$ cat src/rtl/osc_freq_monitor.sv
`default_nettype none
// ============================================================================
// osc_freq_monitor - counts clk cycles over REF_EDGES reference periods and
// reports oscillator health (in range / sticky fault / reference lost).
// Revision: 1.0
// ============================================================================
module osc_freq_monitor #(
  parameter int CNT_W       = 16,
  parameter int REF_EDGES   = 4,
  parameter int MIN_COUNT   = 190,
  parameter int MAX_COUNT   = 210,
  parameter int TIMEOUT     = 1024,
  parameter int GOOD_LIMIT  = 2,
  parameter int FAULT_LIMIT = 3
) (
  input  logic             clk,
  input  logic             rst_n,
  input  logic             en,
  input  logic             ref_in,
  input  logic             clr_fault,
  output logic [CNT_W-1:0] meas_count,
  output logic             meas_valid,
  output logic             freq_ok,
  output logic             freq_fault,
  output logic             ref_lost
);

  localparam int c_EDGE_W = (REF_EDGES > 1) ? $clog2(REF_EDGES) : 1;
  localparam int c_IDLE_W = $clog2(TIMEOUT + 1);
  localparam int c_GOOD_W = $clog2(GOOD_LIMIT + 1);
  localparam int c_BAD_W  = $clog2(FAULT_LIMIT + 1);

  localparam logic [CNT_W-1:0]    c_CNT_MAX   = '1;
  localparam logic [CNT_W-1:0]    c_MIN       = CNT_W'(MIN_COUNT);
  localparam logic [CNT_W-1:0]    c_MAX       = CNT_W'(MAX_COUNT);
  localparam logic [c_EDGE_W-1:0] c_LAST_EDGE = c_EDGE_W'(REF_EDGES - 1);
  localparam logic [c_IDLE_W-1:0] c_IDLE_MAX  = c_IDLE_W'(TIMEOUT);
  localparam logic [c_IDLE_W-1:0] c_IDLE_HIT  = c_IDLE_W'(TIMEOUT - 1);
  localparam logic [c_GOOD_W-1:0] c_GOOD_MAX  = c_GOOD_W'(GOOD_LIMIT);
  localparam logic [c_GOOD_W-1:0] c_GOOD_LAST = c_GOOD_W'(GOOD_LIMIT - 1);
  localparam logic [c_BAD_W-1:0]  c_BAD_MAX   = c_BAD_W'(FAULT_LIMIT);
  localparam logic [c_BAD_W-1:0]  c_BAD_LAST  = c_BAD_W'(FAULT_LIMIT - 1);

  typedef enum logic [1:0] {
    S_IDLE    = 2'd0,
    S_SYNC    = 2'd1,
    S_MEASURE = 2'd2,
    S_CHECK   = 2'd3
  } state_t;

  state_t              r_state;
  state_t              w_next_state;
  logic                r_ref_meta;
  logic                r_ref_sync;
  logic                r_ref_dly;
  logic [CNT_W-1:0]    r_cnt;
  logic [c_EDGE_W-1:0] r_edges;
  logic [CNT_W-1:0]    r_win_count;
  logic                r_win_sat;
  logic [c_IDLE_W-1:0] r_idle_cnt;
  logic [c_GOOD_W-1:0] r_good_run;
  logic [c_BAD_W-1:0]  r_bad_run;

  logic w_rise;
  logic w_to_hit;
  logic w_timeout;
  logic w_close;
  logic w_check;
  logic w_good;
  logic w_good_event;
  logic w_bad_event;

  assign w_rise       = r_ref_sync & ~r_ref_dly;
  assign w_to_hit     = (r_idle_cnt == c_IDLE_HIT) && !w_rise;
  assign w_check      = en && (r_state == S_CHECK);
  assign w_good       = !r_win_sat && (r_win_count >= c_MIN) && (r_win_count <= c_MAX);
  assign w_good_event = w_check && w_good;
  assign w_bad_event  = (w_check && !w_good) || w_timeout;

  always_ff @(posedge clk or negedge rst_n) begin
    if (!rst_n) r_state <= S_IDLE;
    else        r_state <= w_next_state;
  end

  always_comb begin
    w_next_state = r_state;
    w_timeout    = 1'b0;
    w_close      = 1'b0;
    if (!en) begin
      w_next_state = S_IDLE;
    end else begin
      case (r_state)
        S_IDLE:    w_next_state = S_SYNC;
        S_SYNC: begin
          if (w_to_hit)    w_timeout    = 1'b1;
          else if (w_rise) w_next_state = S_MEASURE;
        end
        S_MEASURE: begin
          if (w_to_hit) begin
            w_timeout    = 1'b1;
            w_next_state = S_SYNC;
          end else if (w_rise && (r_edges == c_LAST_EDGE)) begin
            w_close      = 1'b1;
            w_next_state = S_CHECK;
          end
        end
        S_CHECK:   w_next_state = S_MEASURE;
        default:   w_next_state = S_IDLE;
      endcase
    end
  end

  // Reference synchroniser, no-edge watchdog and window counter
  always_ff @(posedge clk or negedge rst_n) begin
    if (!rst_n) begin
      r_ref_meta  <= 1'b0;
      r_ref_sync  <= 1'b0;
      r_ref_dly   <= 1'b0;
      r_idle_cnt  <= '0;
      r_cnt       <= '0;
      r_edges     <= '0;
      r_win_count <= '0;
      r_win_sat   <= 1'b0;
    end else begin
      r_ref_meta <= ref_in;
      r_ref_sync <= r_ref_meta;
      r_ref_dly  <= r_ref_sync;

      if ((r_state == S_IDLE) || w_rise)  r_idle_cnt <= '0;
      else if (r_idle_cnt != c_IDLE_MAX)  r_idle_cnt <= r_idle_cnt + 1'b1;

      // The closing rise also opens the next window, so the count restarts here
      if (w_close) begin
        r_win_count <= (r_cnt == c_CNT_MAX) ? c_CNT_MAX : r_cnt + 1'b1;
        r_win_sat   <= (r_cnt == c_CNT_MAX);
        r_cnt       <= '0;
        r_edges     <= '0;
      end else if ((r_state == S_SYNC) && w_rise) begin
        r_cnt   <= '0;
        r_edges <= '0;
      end else if ((r_state == S_MEASURE) || (r_state == S_CHECK)) begin
        if (r_cnt != c_CNT_MAX) r_cnt   <= r_cnt + 1'b1;
        if (w_rise)             r_edges <= r_edges + 1'b1;
      end
    end
  end

  always_ff @(posedge clk or negedge rst_n) begin
    if (!rst_n) begin
      meas_count <= '0;
      meas_valid <= 1'b0;
      freq_ok    <= 1'b0;
      freq_fault <= 1'b0;
      ref_lost   <= 1'b0;
      r_good_run <= '0;
      r_bad_run  <= '0;
    end else begin
      meas_valid <= w_check;
      if (w_check) meas_count <= r_win_count;

      if (!en) begin
        freq_ok    <= 1'b0;
        r_good_run <= '0;
        r_bad_run  <= '0;
      end else if (w_good_event) begin
        r_bad_run <= '0;
        if (r_good_run != c_GOOD_MAX)  r_good_run <= r_good_run + 1'b1;
        if (r_good_run >= c_GOOD_LAST) freq_ok    <= 1'b1;
      end else if (w_bad_event) begin
        freq_ok    <= 1'b0;
        r_good_run <= '0;
        if (r_bad_run != c_BAD_MAX) r_bad_run <= r_bad_run + 1'b1;
      end

      if (w_bad_event && (r_bad_run >= c_BAD_LAST)) freq_fault <= 1'b1;
      else if (clr_fault)                           freq_fault <= 1'b0;

      if (w_timeout)   ref_lost <= 1'b1;
      else if (w_rise) ref_lost <= 1'b0;
    end
  end

endmodule
`default_nettype wire
$ cat config.mk
export PLATFORM = asap7
export DESIGN_NAME = osc_freq_monitor
export DESIGN_NICKNAME = d
export VERILOG_FILES = /design/src/rtl/osc_freq_monitor.sv
export SDC_FILE = /design/constraint.sdc
export NUM_CORES = 1
export LEC_CHECK = 0
export BUFFER_PORTS_ARGS = -buffer_cell BUFx2_ASAP7_75t_R
export CORE_ASPECT_RATIO = 1.5
export CORE_MARGIN = 1.2
export CORE_UTILIZATION = 30
export CORNER = BC
export CTS_CLUSTER_SIZE = 24
export DETAILED_ROUTE_END_ITERATION = 10
export GPL_ROUTABILITY_DRIVEN = 1
export PLACE_DENSITY = 0.49
export SYNTH_ARGS = -nofsm -noshare
export SYNTH_HDL_FRONTEND = slang
export SYNTH_SLANG_ARGS = --single-unit
export TNS_END_PERCENT = 5
$ cat constraint.sdc
# times in ps, capacitances in fF
create_clock -name clk -period 300 [get_ports clk]
set_input_delay 30 -clock clk [delete_from_list [all_inputs] [get_ports clk]]
set_output_delay 30 -clock clk [all_outputs]
set_load 1 [all_outputs]
After elaboration in Yosys (flattened, before gate mapping) --
Cells that the tools add are included.
Word-level totals: bits of input ports 5, flip-flop bits (word level) 75
Cells by class: equality and inequality tests 17, order comparisons 4, $add $sub $neg 5, bitwise operators 2, reductions and logical operators 29, multiplexer cells 40
Operators by type and width (count):
- $mux 16 | 5
- $mux 2 | 17
- $mux 11 | 2
- $add 16x1->16 const B | 1
- $eq 16x16->1 const B | 1
- $ge 16x8->1 const B | 1
- $le 16x8->1 const B | 1
- $ne 16x16->1 const B | 1
- $mux 1 | 15
- $add 11x1->11 const B | 1
- $eq 11x10->1 const B | 1
- $ne 11x11->1 const B | 1
- $reduce_and 2->1 | 5
- $logic_and 1x1->1 | 9
- $reduce_bool 3->1 | 3
- $pmux 2 s4 | 1
- $add 2x1->2 const B | 3
- $eq 2x2->1 const B | 3
- $ne 3x1->1 const B | 2
- $ne 3x2->1 const B | 2
- $ne 3x3->1 const B | 2
- $reduce_bool 2->1 | 3
- $ne 2x2->1 const B | 2
- $ne 4x4->1 const B | 1
- other kinds (10) | 14

Logic depth before layout (Yosys ltp) --
Gate-level depths: netlist of the first run.
depth after elaboration 11, mapped depth 8, gate-level depth less buffers 6

Worst setup path after synthesis of the first run --
No wires, ideal clock.
path kind flip-flop to flip-flop, start point reg r_idle_cnt[1], end point reg r_bad_run[0], stages on the path, launching flop included 7, period minus slack after synthesis 249.0 ps, data arrival time 234.1 ps, path buffers 0, required time 285.1 ps, setup slack 51.0 ps, setup time 14.9 ps, cells stage by stage DFFASRHQNx1 OR5x1 OR4x2 OR5x1 OA211x2 NAND2x1 AND4x2
On the way: cells in the longest elaborated chain, start to end 8
RTL lines:
- start, declared | line 60 | logic [c_IDLE_W-1:0] r_idle_cnt;
- start signal, assigned | line 130 | else if (r_idle_cnt != c_IDLE_MAX) r_idle_cnt <= r_idle_cnt + 1'b1;
- $eq 11x10->1 | line 74 | assign w_to_hit = (r_idle_cnt == c_IDLE_HIT) && !w_rise;
- $logic_and 1x1->1 | line 74
- $mux 1 | line 95, 99
- $mux 1
- $mux 1 | line 89 | if (!en) begin
- $logic_or 1x1->1 | line 78 | assign w_bad_event = (w_check && !w_good) || w_timeout;
- $ne 3x1->1 (no source line)
- $reduce_and 2->1 (no source line)
- end signal, assigned | line 172 | if (r_bad_run != c_BAD_MAX) r_bad_run <= r_bad_run + 1'b1;
- end, declared | line 62 | logic [c_BAD_W-1:0] r_bad_run;
Every way passes these cells. A chain may end at the register's enable or synchronous reset.

Worst setup path in the final report of the first run --
Same ends and word-level chain as after synthesis.

==> flow_summary.json, run 1 <==
{
  "crit_top_cell": "OR5x1",
  "crit_family": "simple AND/OR/NAND/NOR gates",
  "ys_types": 35,
  "cp_num_buf_inv": 0,
  "gp_congestion": 0.530,
  "final-hold-violation-count": 0,
  "p_seq_share_pct": 46.5,
  "io_pins": 25,
  "power_frac_comb_pct": 21.1,
  "hold_depth": 3,
  "cts_tree": "done",
  "antenna_cells": 0,
  "fin_crit_sh_pct": 86.9,
  "numCtsBuffers": 9,
  "syn_to_final_growth_pct": 18.2,
  "grt_max_degree": 46,
  "place_hpwl_um": 688,
  "outcome": "completed",
  "cts_root_buffer": "BUFx4",
  "grt-ovfl-total": 0,
  "first_global_vias": 3263,
  "r2r_setup_slack_ps": 39,
  "initial_core_util_pct": 30.6,
  "rr_startpoint": "r_idle_cnt[1]",
  "cp_max_fo": 6,
  "synthCells": 361,
  "finalHoldWorstSlack_ps": 3.65,
  "p_clk_share_pct": 32.4,
  "regArea_um2": 28.4,
  "drtIter0Drc": 81,
  "fp.coreArea_um2": 181,
  "tightest_slew_ps": 113,
  "ant_nets": 0,
  "dr_total_vias": 3468,
  "die_x_um": 13.5,
  "fin_crit_ps": 261,
  "drv_cap": 0,
  "yosysSeqAreaShare_pct": 51.3,
  "r2r-end": "r_bad_run[0]",
  "layout.nets": 472,
  "cp-end-kind": "register",
  "cp-start-kind": "register",
  "wl_per_cell_um": 1.60,
  "drive_gt1_share_pct": 28.0,
  "hold_class": "input pin to register",
  "cp.arrival_ps": 296,
  "synth-seq-cells": 75,
  "htree_levels": 3,
  "ys_async_sr_fraction_pct": 100,
  "track_usage_pct": 4.65,
  "cts_buffer_depth": 2,
  "p_int_uw": 509,
  "yosysWarnings": 1,
  "placementRows": 61,
  "fin_cells": 594,
  "slew_headroom_pct": 64.8,
  "slowest_delay_ps": 56,
  "first_pass_iters": 3,
  "ir_worst_vdd_mv": 5.20,
  "critPathSlowestCell": "DFFASRHQNx1",
  "clock_latency_ps": 47,
  "vias_per_cell": 5.84,
  "grt_pass1_wl_um": 1570,
  "cts_setup_buffers": 0,
  "p_leak_nw": 31.8,
  "syn_area_um2": 55.5,
  "drv_slew": 0,
  "clk_pin_slew_worst_paths_ps": 18,
  "criticalPathCategory": "register to register",
  "clock_sinks": 75,
  "netSwitchingPower_uw": 244,
  "finClkSkew_ps": 3.06,
  "placed_cells": 572,
  "nFillCells": 921,
  "synth.avg_cell_area_um2": 0.154,
  "worstPathCellList": "OR5x1 -> OR4x2 -> OR5x1 -> OA211x2 -> NAND2x1 -> AND4x2",
  "fmaxAchievable_ghz": 3.83,
  "rsz0062_at_grt": "false",
  "p_per_area_nw_per_um2": 11500,
  "setup_viol": 0,
  "cp_data_required_time_ps": 335,
  "die_area_um2": 257,
  "final_cell_mix": "DFFASRHQNx1 (75), TIEHIx1 (75), INVx1 (50)",
  "drt-total-wl_um": 949,
  "drc_errors": 0,
  "utilization_pct": 36.1,
  "finalSetupTns_ps": 0,
  "switching_share_pct": 32.4,
  "ys.flop_type": "DFFASRHQNx1",
  "r2r_cells": 6,
  "min-delay-start": "ref_in",
  "multi_input_area_um2": 23.8,
  "die_y_um": 19.1,
  "hold-path-endpoint": "r_ref_meta",
  "io_buffers": 24
}
## state kept, by name, summed over array words and instances, names as in the netlist, 2 cells and up
signal       count
meas_count      16
r_bad_run        2
r_cnt           16
r_edges          2
r_good_run       2
r_idle_cnt      11
r_state          2
r_win_count     16
## final cells by class
type	count	area share, %
Clock buffer	11	1.78
Tap cell	122	5.42
Sequential cell	75	43.4
Timing Repair Buffer	35	4.18
Multi-Input combinational cell	221	36.3
Tie cell	75	5.00
Inverter	50	3.33
Clock inverter	5	0.667
## metal layers
layer | GRT usage [%] | part of all wire [%] | wire, µm | up-vias
M1 | - | - | - | 1359
M2 | 10.0 | 40 | 378 | 1986
M3 | 9.88 | 53 | 504 | 100
M4 | 0.963 | 4.1 | 39 | 23
M5 | 1.72 | 2.7 | 26 | 0
M6 | 0 | 0 | 0 | 0
M7 | 0 | 0 | 0 | -
## per-stage QoR
stage | power [mW] | setup slack (ps) | cell area (µm²)
floorplan | 0.472 | 51.0 | 58.7
global placement | 0.517 | 44.6 | 63.5
detailed placement | 0.518 | 42.9 | 63.5
CTS | 0.762 | 39.8 | 65.6
global route | 0.784 | 32.1 | 65.6
finish | 0.753 | 39.2 | 65.6
## cell families after synthesis
logic type,share of synthesized area [%]
AND/OR/NAND/NOR,20.5
AO/OA/AOI/OAI,17.2
flip-flops,51.3
buffers and inverters,5.78
XOR/XNOR,4.92
adder cells (fa/ha/maj),0.237
other,0.0789
## worst reg2reg max path, stage delays in order, from the launching register on
cell,delay (ps)
DFFASRHQNx1,56
OR5x1,48
OR4x2,42
OR5x1,34
OA211x2,34
NAND2x1,10
AND4x2,26
## how the worst max path moves through the flow
stage,from,endpoint,slack (ps),depth (start not counted)
after global placement,r_idle_cnt[1],r_bad_run[0],45,6
after global routing,r_idle_cnt[1],r_bad_run[0],32,6
final,r_idle_cnt[1],r_bad_run[0],39,6
after detailed placement,r_idle_cnt[1],r_bad_run[0],43,6
after CTS,r_idle_cnt[1],r_bad_run[0],40,6
after floorplan,r_idle_cnt[1],r_bad_run[0],51,6
## what timing repair did
item / in CTS / in global routing
gates resized for setup: 0 / 0
hold buffers: 6 / 0
endpoints found under the hold margin: 17 / 0
## power groups by stage
stage / registers (mW) / clock network [mW] / logic, mW
after floorplan: 0.353 / 0 / 0.119
after global placement: 0.358 / 0 / 0.158
after detailed placement: 0.359 / 0 / 0.159
after CTS: 0.350 / 0.250 / 0.162
after global routing: 0.352 / 0.262 / 0.169
final: 0.350 / 0.244 / 0.159
## synth_stat cells, types with 2 or more instances
library cell  number  area, µm²
DFFASRHQNx1       75       28.4
INVx1             50       2.19
NAND2x1           31       2.71
OA21x2            25       2.55
OR3x1             18       1.57
AND3x1            17       1.49
BUFx2             14       1.02
AOI22x1           13       1.90
OAI21x1           12       1.40
XNOR2x2           12       1.92
AND2x2            11      0.962
OR2x2             11      0.962
AO21x1            10      0.875
OR4x1              7      0.714
AOI21x1            6      0.700
NOR2x1             6      0.525
OA211x2            6      0.700
XOR2x2             5      0.802
AND4x1             4      0.408
OR5x1              4      0.467
NOR3x1             3      0.481
OAI22x1            3      0.437
OR3x4              3      0.394
AND4x2             2      0.233
AO32x1             2      0.233
OR2x4              2      0.233
No activity file was read; power rests on OpenSTA's default activity.
==> inputs of run 2 (changes only) <==
==> constraint.sdc (replaced) <==
# times in ps, capacitances in fF
create_clock -name clk -period 300 [get_ports clk]
set_input_delay 60 -clock clk [delete_from_list [all_inputs] [get_ports clk]]
set_output_delay 60 -clock clk [all_outputs]
set_load 1 [all_outputs]
==> run 2 against run 1 <==
Against the previous run: sequential share of layout area fell by 0.096 points; global-route usage rose by 0.095 points; flip-flop and latch count did not move; fmax fell by 0.38%; via count rose by 0.40%; combinational power rose by 3%; largest power group unchanged; register-to-register slack barely moved; routed wire length fell by 0.42%; count of clock-buffer cells in the layout did not move; critical path depth did not move; hold slack improved by 4.9 ps.
==> flow_summary.json, run 2 (synthesis gave the netlist of run 1 again) <==
{
  "total_power_uw": 745,
  "layout.nets": 473,
  "crit_end": "r_bad_run[0]",
  "wl_per_cell_um": 1.59,
  "cts_tree": "done",
  "gp_congestion": 0.527,
  "outcome": "completed",
  "cp.arrival_ps": 297,
  "post_cts_resize_count": 0,
  "die_area_um2": 257,
  "tightest_slew_ps": 97.0,
  "finalSetupTns_ps": 0,
  "drv_cap": 0,
  "ir_worst_vdd_mv": 3.76,
  "fp.coreArea_um2": 181,
  "die_x_um": 13.5,
  "numCtsBuffers": 9,
  "grt_pass1_wl_um": 1610,
  "cp_data_required_time_ps": 335,
  "hold_class": "input pin to register",
  "cp-start-kind": "register",
  "cts_root_buffer": "BUFx4",
  "initial_core_util_pct": 30.6,
  "place_hpwl_um": 704,
  "htree_levels": 3,
  "r2r-end": "r_bad_run[0]",
  "criticalPathCategory": "register to register",
  "finalHoldWorstSlack_ps": 8.52,
  "clock_sinks": 75,
  "fmaxAchievable_ghz": 3.82,
  "track_usage_pct": 4.74,
  "drtIter0Drc": 79,
  "rr_startpoint": "r_idle_cnt[1]",
  "setup_viol": 0,
  "rsz0062_at_grt": "false",
  "drv_slew": 0,
  "final_cell_mix": "DFFASRHQNx1 (75), TIEHIx1 (75), INVx1 (50)",
  "grt_max_degree": 44,
  "cts_setup_buffers": 0,
  "drt-total-wl_um": 945,
  "fin_cells": 595,
  "r2r_setup_slack_ps": 38,
  "antenna_cells": 0,
  "p_per_area_nw_per_um2": 11300,
  "reg_top3": "meas_count (16), r_cnt (16), r_win_count (16)",
  "clock_latency_ps": 48,
  "io_buffers": 24,
  "placementRows": 61,
  "first_global_vias": 3331,
  "clk_pin_slew_worst_paths_ps": 20,
  "drc_errors": 0,
  "cts_buffer_depth": 2,
  "crit_start": "r_idle_cnt[1]",
  "first_pass_iters": 4,
  "cp-end-kind": "register",
  "p_leak_nw": 32.2,
  "grt-ovfl-total": 0,
  "fin_crit_sh_pct": 87.3,
  "fin_crit_ps": 262,
  "syn_to_final_growth_pct": 18.5,
  "ant_nets": 0,
  "drive_gt1_share_pct": 28.1,
  "dr_total_vias": 3482,
  "die_y_um": 19.1,
  "final-hold-violation-count": 0,
  "io_pins": 25,
  "finClkSkew_ps": 3.52,
  "slew_headroom_pct": 69.7,
  "placed_cells": 579,
  "hold_buffers": 0,
  "r2r_cells": 6,
  "cp_max_fo": 6,
  "vias_per_cell": 5.85
}
## run 2: changes by cell type in the layout (fill, tap and decap cells not counted), sizes merged
cell,delta
BUF,+1
## run 2: layer usage
layer | track usage, % | wire length (µm) | vias to the layer above
M1 | - | - | 1361
M2 | 10.0 | 368 | 1977
M6 | 0 | 0 | 0
M3 | 10.2 | 503 | 119
M5 | 1.60 | 26 | 0
M7 | 0 | 0 | -
M4 | 1.21 | 48 | 25
## run 2: worst max-delay path, stage by stage, from the launching register on
cell	delay, ps
DFFASRHQNx1	56
OR5x1	47
OR4x2	42
OR5x1	33
OA211x2	33
NAND2x1	10
AND4x2	26
## run 2: report_power, final
| group | switching [mW] | internal, mW |
|---|---|---|
| Combinational | 0.0788 | 0.0839 |
| Clock | 0.144 | 0.0911 |
| Sequential | 0.0223 | 0.325 |
| Total | 0.245 | 0.500 |
## run 2: stage by stage
step / cell area, µm² / setup WS [ps] / utilization (%)
2_1_floorplan: 58.7 / 51.0 / -
3_3_place_gp: 64.2 / 44.0 / 35.4
3_5_place_dp: 64.2 / 42.7 / 35.4
4_1_cts: 65.7 / 38.7 / 36.2
5_1_grt: 65.7 / 30.3 / 36.2
6_report: 65.7 / 38.2 / 36.2
## run 2: final cells by class
type                            count  area [µm²]
Multi-Input combinational cell    221        23.8
Tap cell                          122        3.56
Tie cell                           75        3.28
Clock buffer                       11        1.06
Inverter                           50        2.19
Clock inverter                      5       0.452
Fill cell                         899         116
Timing Repair Buffer               36        2.97
Sequential cell                    75        28.4
## run 2: worst min-delay path by stage
stage	startpoint	endpoint	slack [ps]	depth (start not counted)
after detailed placement	r_ref_meta	r_ref_sync	31	1
after global placement	r_ref_meta	r_ref_sync	31	1
after floorplan	r_ref_meta	r_ref_sync	31	1
final	ref_in	r_ref_meta	9	1
after global routing	ref_in	r_ref_meta	5	1
after CTS	ref_in	r_ref_meta	7	1
==> inputs of run 3 (changes only) <==
--- a/config.mk
+++ b/config.mk
@@ -10,9 +10,10 @@
 export CORE_MARGIN = 1.2
 export CORE_UTILIZATION = 30
 export CORNER = BC
-export CTS_CLUSTER_SIZE = 24
+export CTS_CLUSTER_SIZE = 28
 export DETAILED_ROUTE_END_ITERATION = 10
 export GPL_ROUTABILITY_DRIVEN = 1
+export HOLD_SLACK_MARGIN = 10.0
 export PLACE_DENSITY = 0.49
 export SYNTH_ARGS = -nofsm -noshare
 export SYNTH_HDL_FRONTEND = slang
==> run 3 against run 2 <==
Against the previous run: final area up 0.11%; non-clock buffer count grew 1; largest power group unchanged; critical endpoint unchanged; hold slack improved by 6.4 ps; global-route usage is essentially flat; critical path depth did not move; clock skew is 0.17 ps lower.
==> flow_summary.json, run 3 (synthesis gave the netlist of run 1 again) <==
{
  "rr_startpoint": "r_idle_cnt[1]",
  "first_global_vias": 3334,
  "wl_per_cell_um": 1.59,
  "die_area_um2": 257,
  "clk_pin_slew_worst_paths_ps": 20,
  "tightest_slew_ps": 97.0,
  "initial_core_util_pct": 30.6,
  "cp_num_buf_inv": 0,
  "reg_top3": "meas_count (16), r_cnt (16), r_win_count (16)",
  "syn_to_final_growth_pct": 18.6,
  "drive_gt1_share_pct": 28.3,
  "nFillCells": 901,
  "cp_data_required_time_ps": 335,
  "cp.arrival_ps": 298,
  "die_y_um": 19.1,
  "cts_tree": "done",
  "gp_congestion": 0.527,
  "utilization_pct": 36.3,
  "hold_class": "input pin to register",
  "finalSetupTns_ps": 0,
  "drc_errors": 0,
  "fp.coreArea_um2": 181,
  "slew_headroom_pct": 69.7,
  "drt-total-wl_um": 948,
  "ant_nets": 0,
  "vias_per_cell": 5.87,
  "clock_latency_ps": 48,
  "fmaxAchievable_ghz": 3.81,
  "grt_max_degree": 44,
  "final_cell_mix": "DFFASRHQNx1 (75), TIEHIx1 (75), INVx1 (50)",
  "drtIter0Drc": 79,
  "track_usage_pct": 4.74,
  "p_per_area_nw_per_um2": 11300,
  "dr_total_vias": 3501,
  "criticalPathCategory": "register to register",
  "crit_top_cell": "OR5x1",
  "io_pins": 25,
  "cp-start-kind": "register",
  "hold_depth": 2,
  "layout.nets": 474,
  "grt-ovfl-total": 0,
  "slowest_delay_ps": 56,
  "final-hold-violation-count": 0,
  "first_pass_iters": 3,
  "r2r_setup_slack_ps": 37,
  "placementRows": 61,
  "clock_sinks": 75,
  "antenna_cells": 0,
  "outcome": "completed",
  "cp-end-kind": "register",
  "crit_family": "simple AND/OR/NAND/NOR gates",
  "multi_input_area_um2": 23.8,
  "p_leak_nw": 32.2,
  "cts_setup_buffers": 0,
  "cts_root_buffer": "BUFx4",
  "fin_crit_sh_pct": 87.5,
  "min-delay-start": "clr_fault",
  "critPathSlowestCell": "DFFASRHQNx1",
  "die_x_um": 13.5,
  "finClkSkew_ps": 3.35,
  "cts_buffer_depth": 2,
  "htree_levels": 3,
  "post_cts_resize_count": 0,
  "worstPathCellList": "OR5x1 -> OR4x2 -> OR5x1 -> OA211x2 -> NAND2x1 -> AND4x2",
  "io_buffers": 24,
  "ir_worst_vdd_mv": 3.77,
  "numCtsBuffers": 9,
  "fin_crit_ps": 263,
  "grt_pass1_wl_um": 1610,
  "hold-path-endpoint": "freq_fault",
  "setup_viol": 0,
  "drv_cap": 0,
  "regArea_um2": 28.4,
  "cp_max_fo": 6,
  "place_hpwl_um": 704,
  "drv_slew": 0,
  "rsz0062_at_grt": "false",
  "r2r-end": "r_bad_run[0]",
  "r2r_cells": 6
}
[run 3: cell count changes in the layout (fill, tap and decap cells not counted), sizes merged]
cell and delta:
BUF +1
[run 3: where the power goes]
group          switching, mW  leakage [nW]  internal, mW
sequential            0.0223          8.48         0.325
combinational         0.0789          22.7        0.0841
clock                  0.144          1.11        0.0911
[run 3: cell type report]
type                    instances  share of cell area (%)
clock buffers                  11                    1.62
repair buffers                 37                    4.63
flip-flops and latches         75                    43.2
multi-input cells             221                    36.1
inverters                      50                    3.32
clock inverters                 5                   0.687
tie cells                      75                    4.99
well taps                     122                    5.41
[run 3: metal layers]
metal	share of wire (%)	GRT usage [%]	wire [µm]	vias up
M7	0	0	0	-
M6	0	0	0	0
M5	2.7	1.60	26	0
M4	5.0	1.21	47	24
M3	53	10.2	506	110
M2	39	10.0	368	2004
M1	-	-	-	1363
[run 3: through the flow]
stage	setup WS [ps]	instance area (µm²)	hold WS (ps)	power, mW	instances
final	37.4	65.8	14.9	0.746	596
after global routing	30.3	65.8	12.9	0.776	596
after CTS	38.7	65.8	13.2	0.755	596
after detailed placement	42.7	64.2	31.3	0.521	579
after global placement	44.0	64.2	31.1	0.520	579
after floorplan	51.0	58.7	30.8	0.472	435
[run 3: how the worst max path moves through the flow]
stage,startpoint,to,cells past startpoint
after global routing,r_idle_cnt[1],r_bad_run[0],6
after detailed placement,r_idle_cnt[1],r_bad_run[0],6
after floorplan,r_idle_cnt[1],r_bad_run[0],6
final,r_idle_cnt[1],r_bad_run[0],6
after global placement,r_idle_cnt[1],r_bad_run[0],6
after CTS,r_idle_cnt[1],r_bad_run[0],6
[run 3: repair_timing]
action,in CTS,in global routing
setup endpoints to repair,0,0
hold buffers,1,0
hold endpoints to repair,1,0
[run 3: worst register-to-register path, delay by kind of cell, from the launching register on]
family	cells	stage delay (ps)
AOI/OAI and AO/OA	1	33
DFF	1	56
and+or+nand+nor	5	161
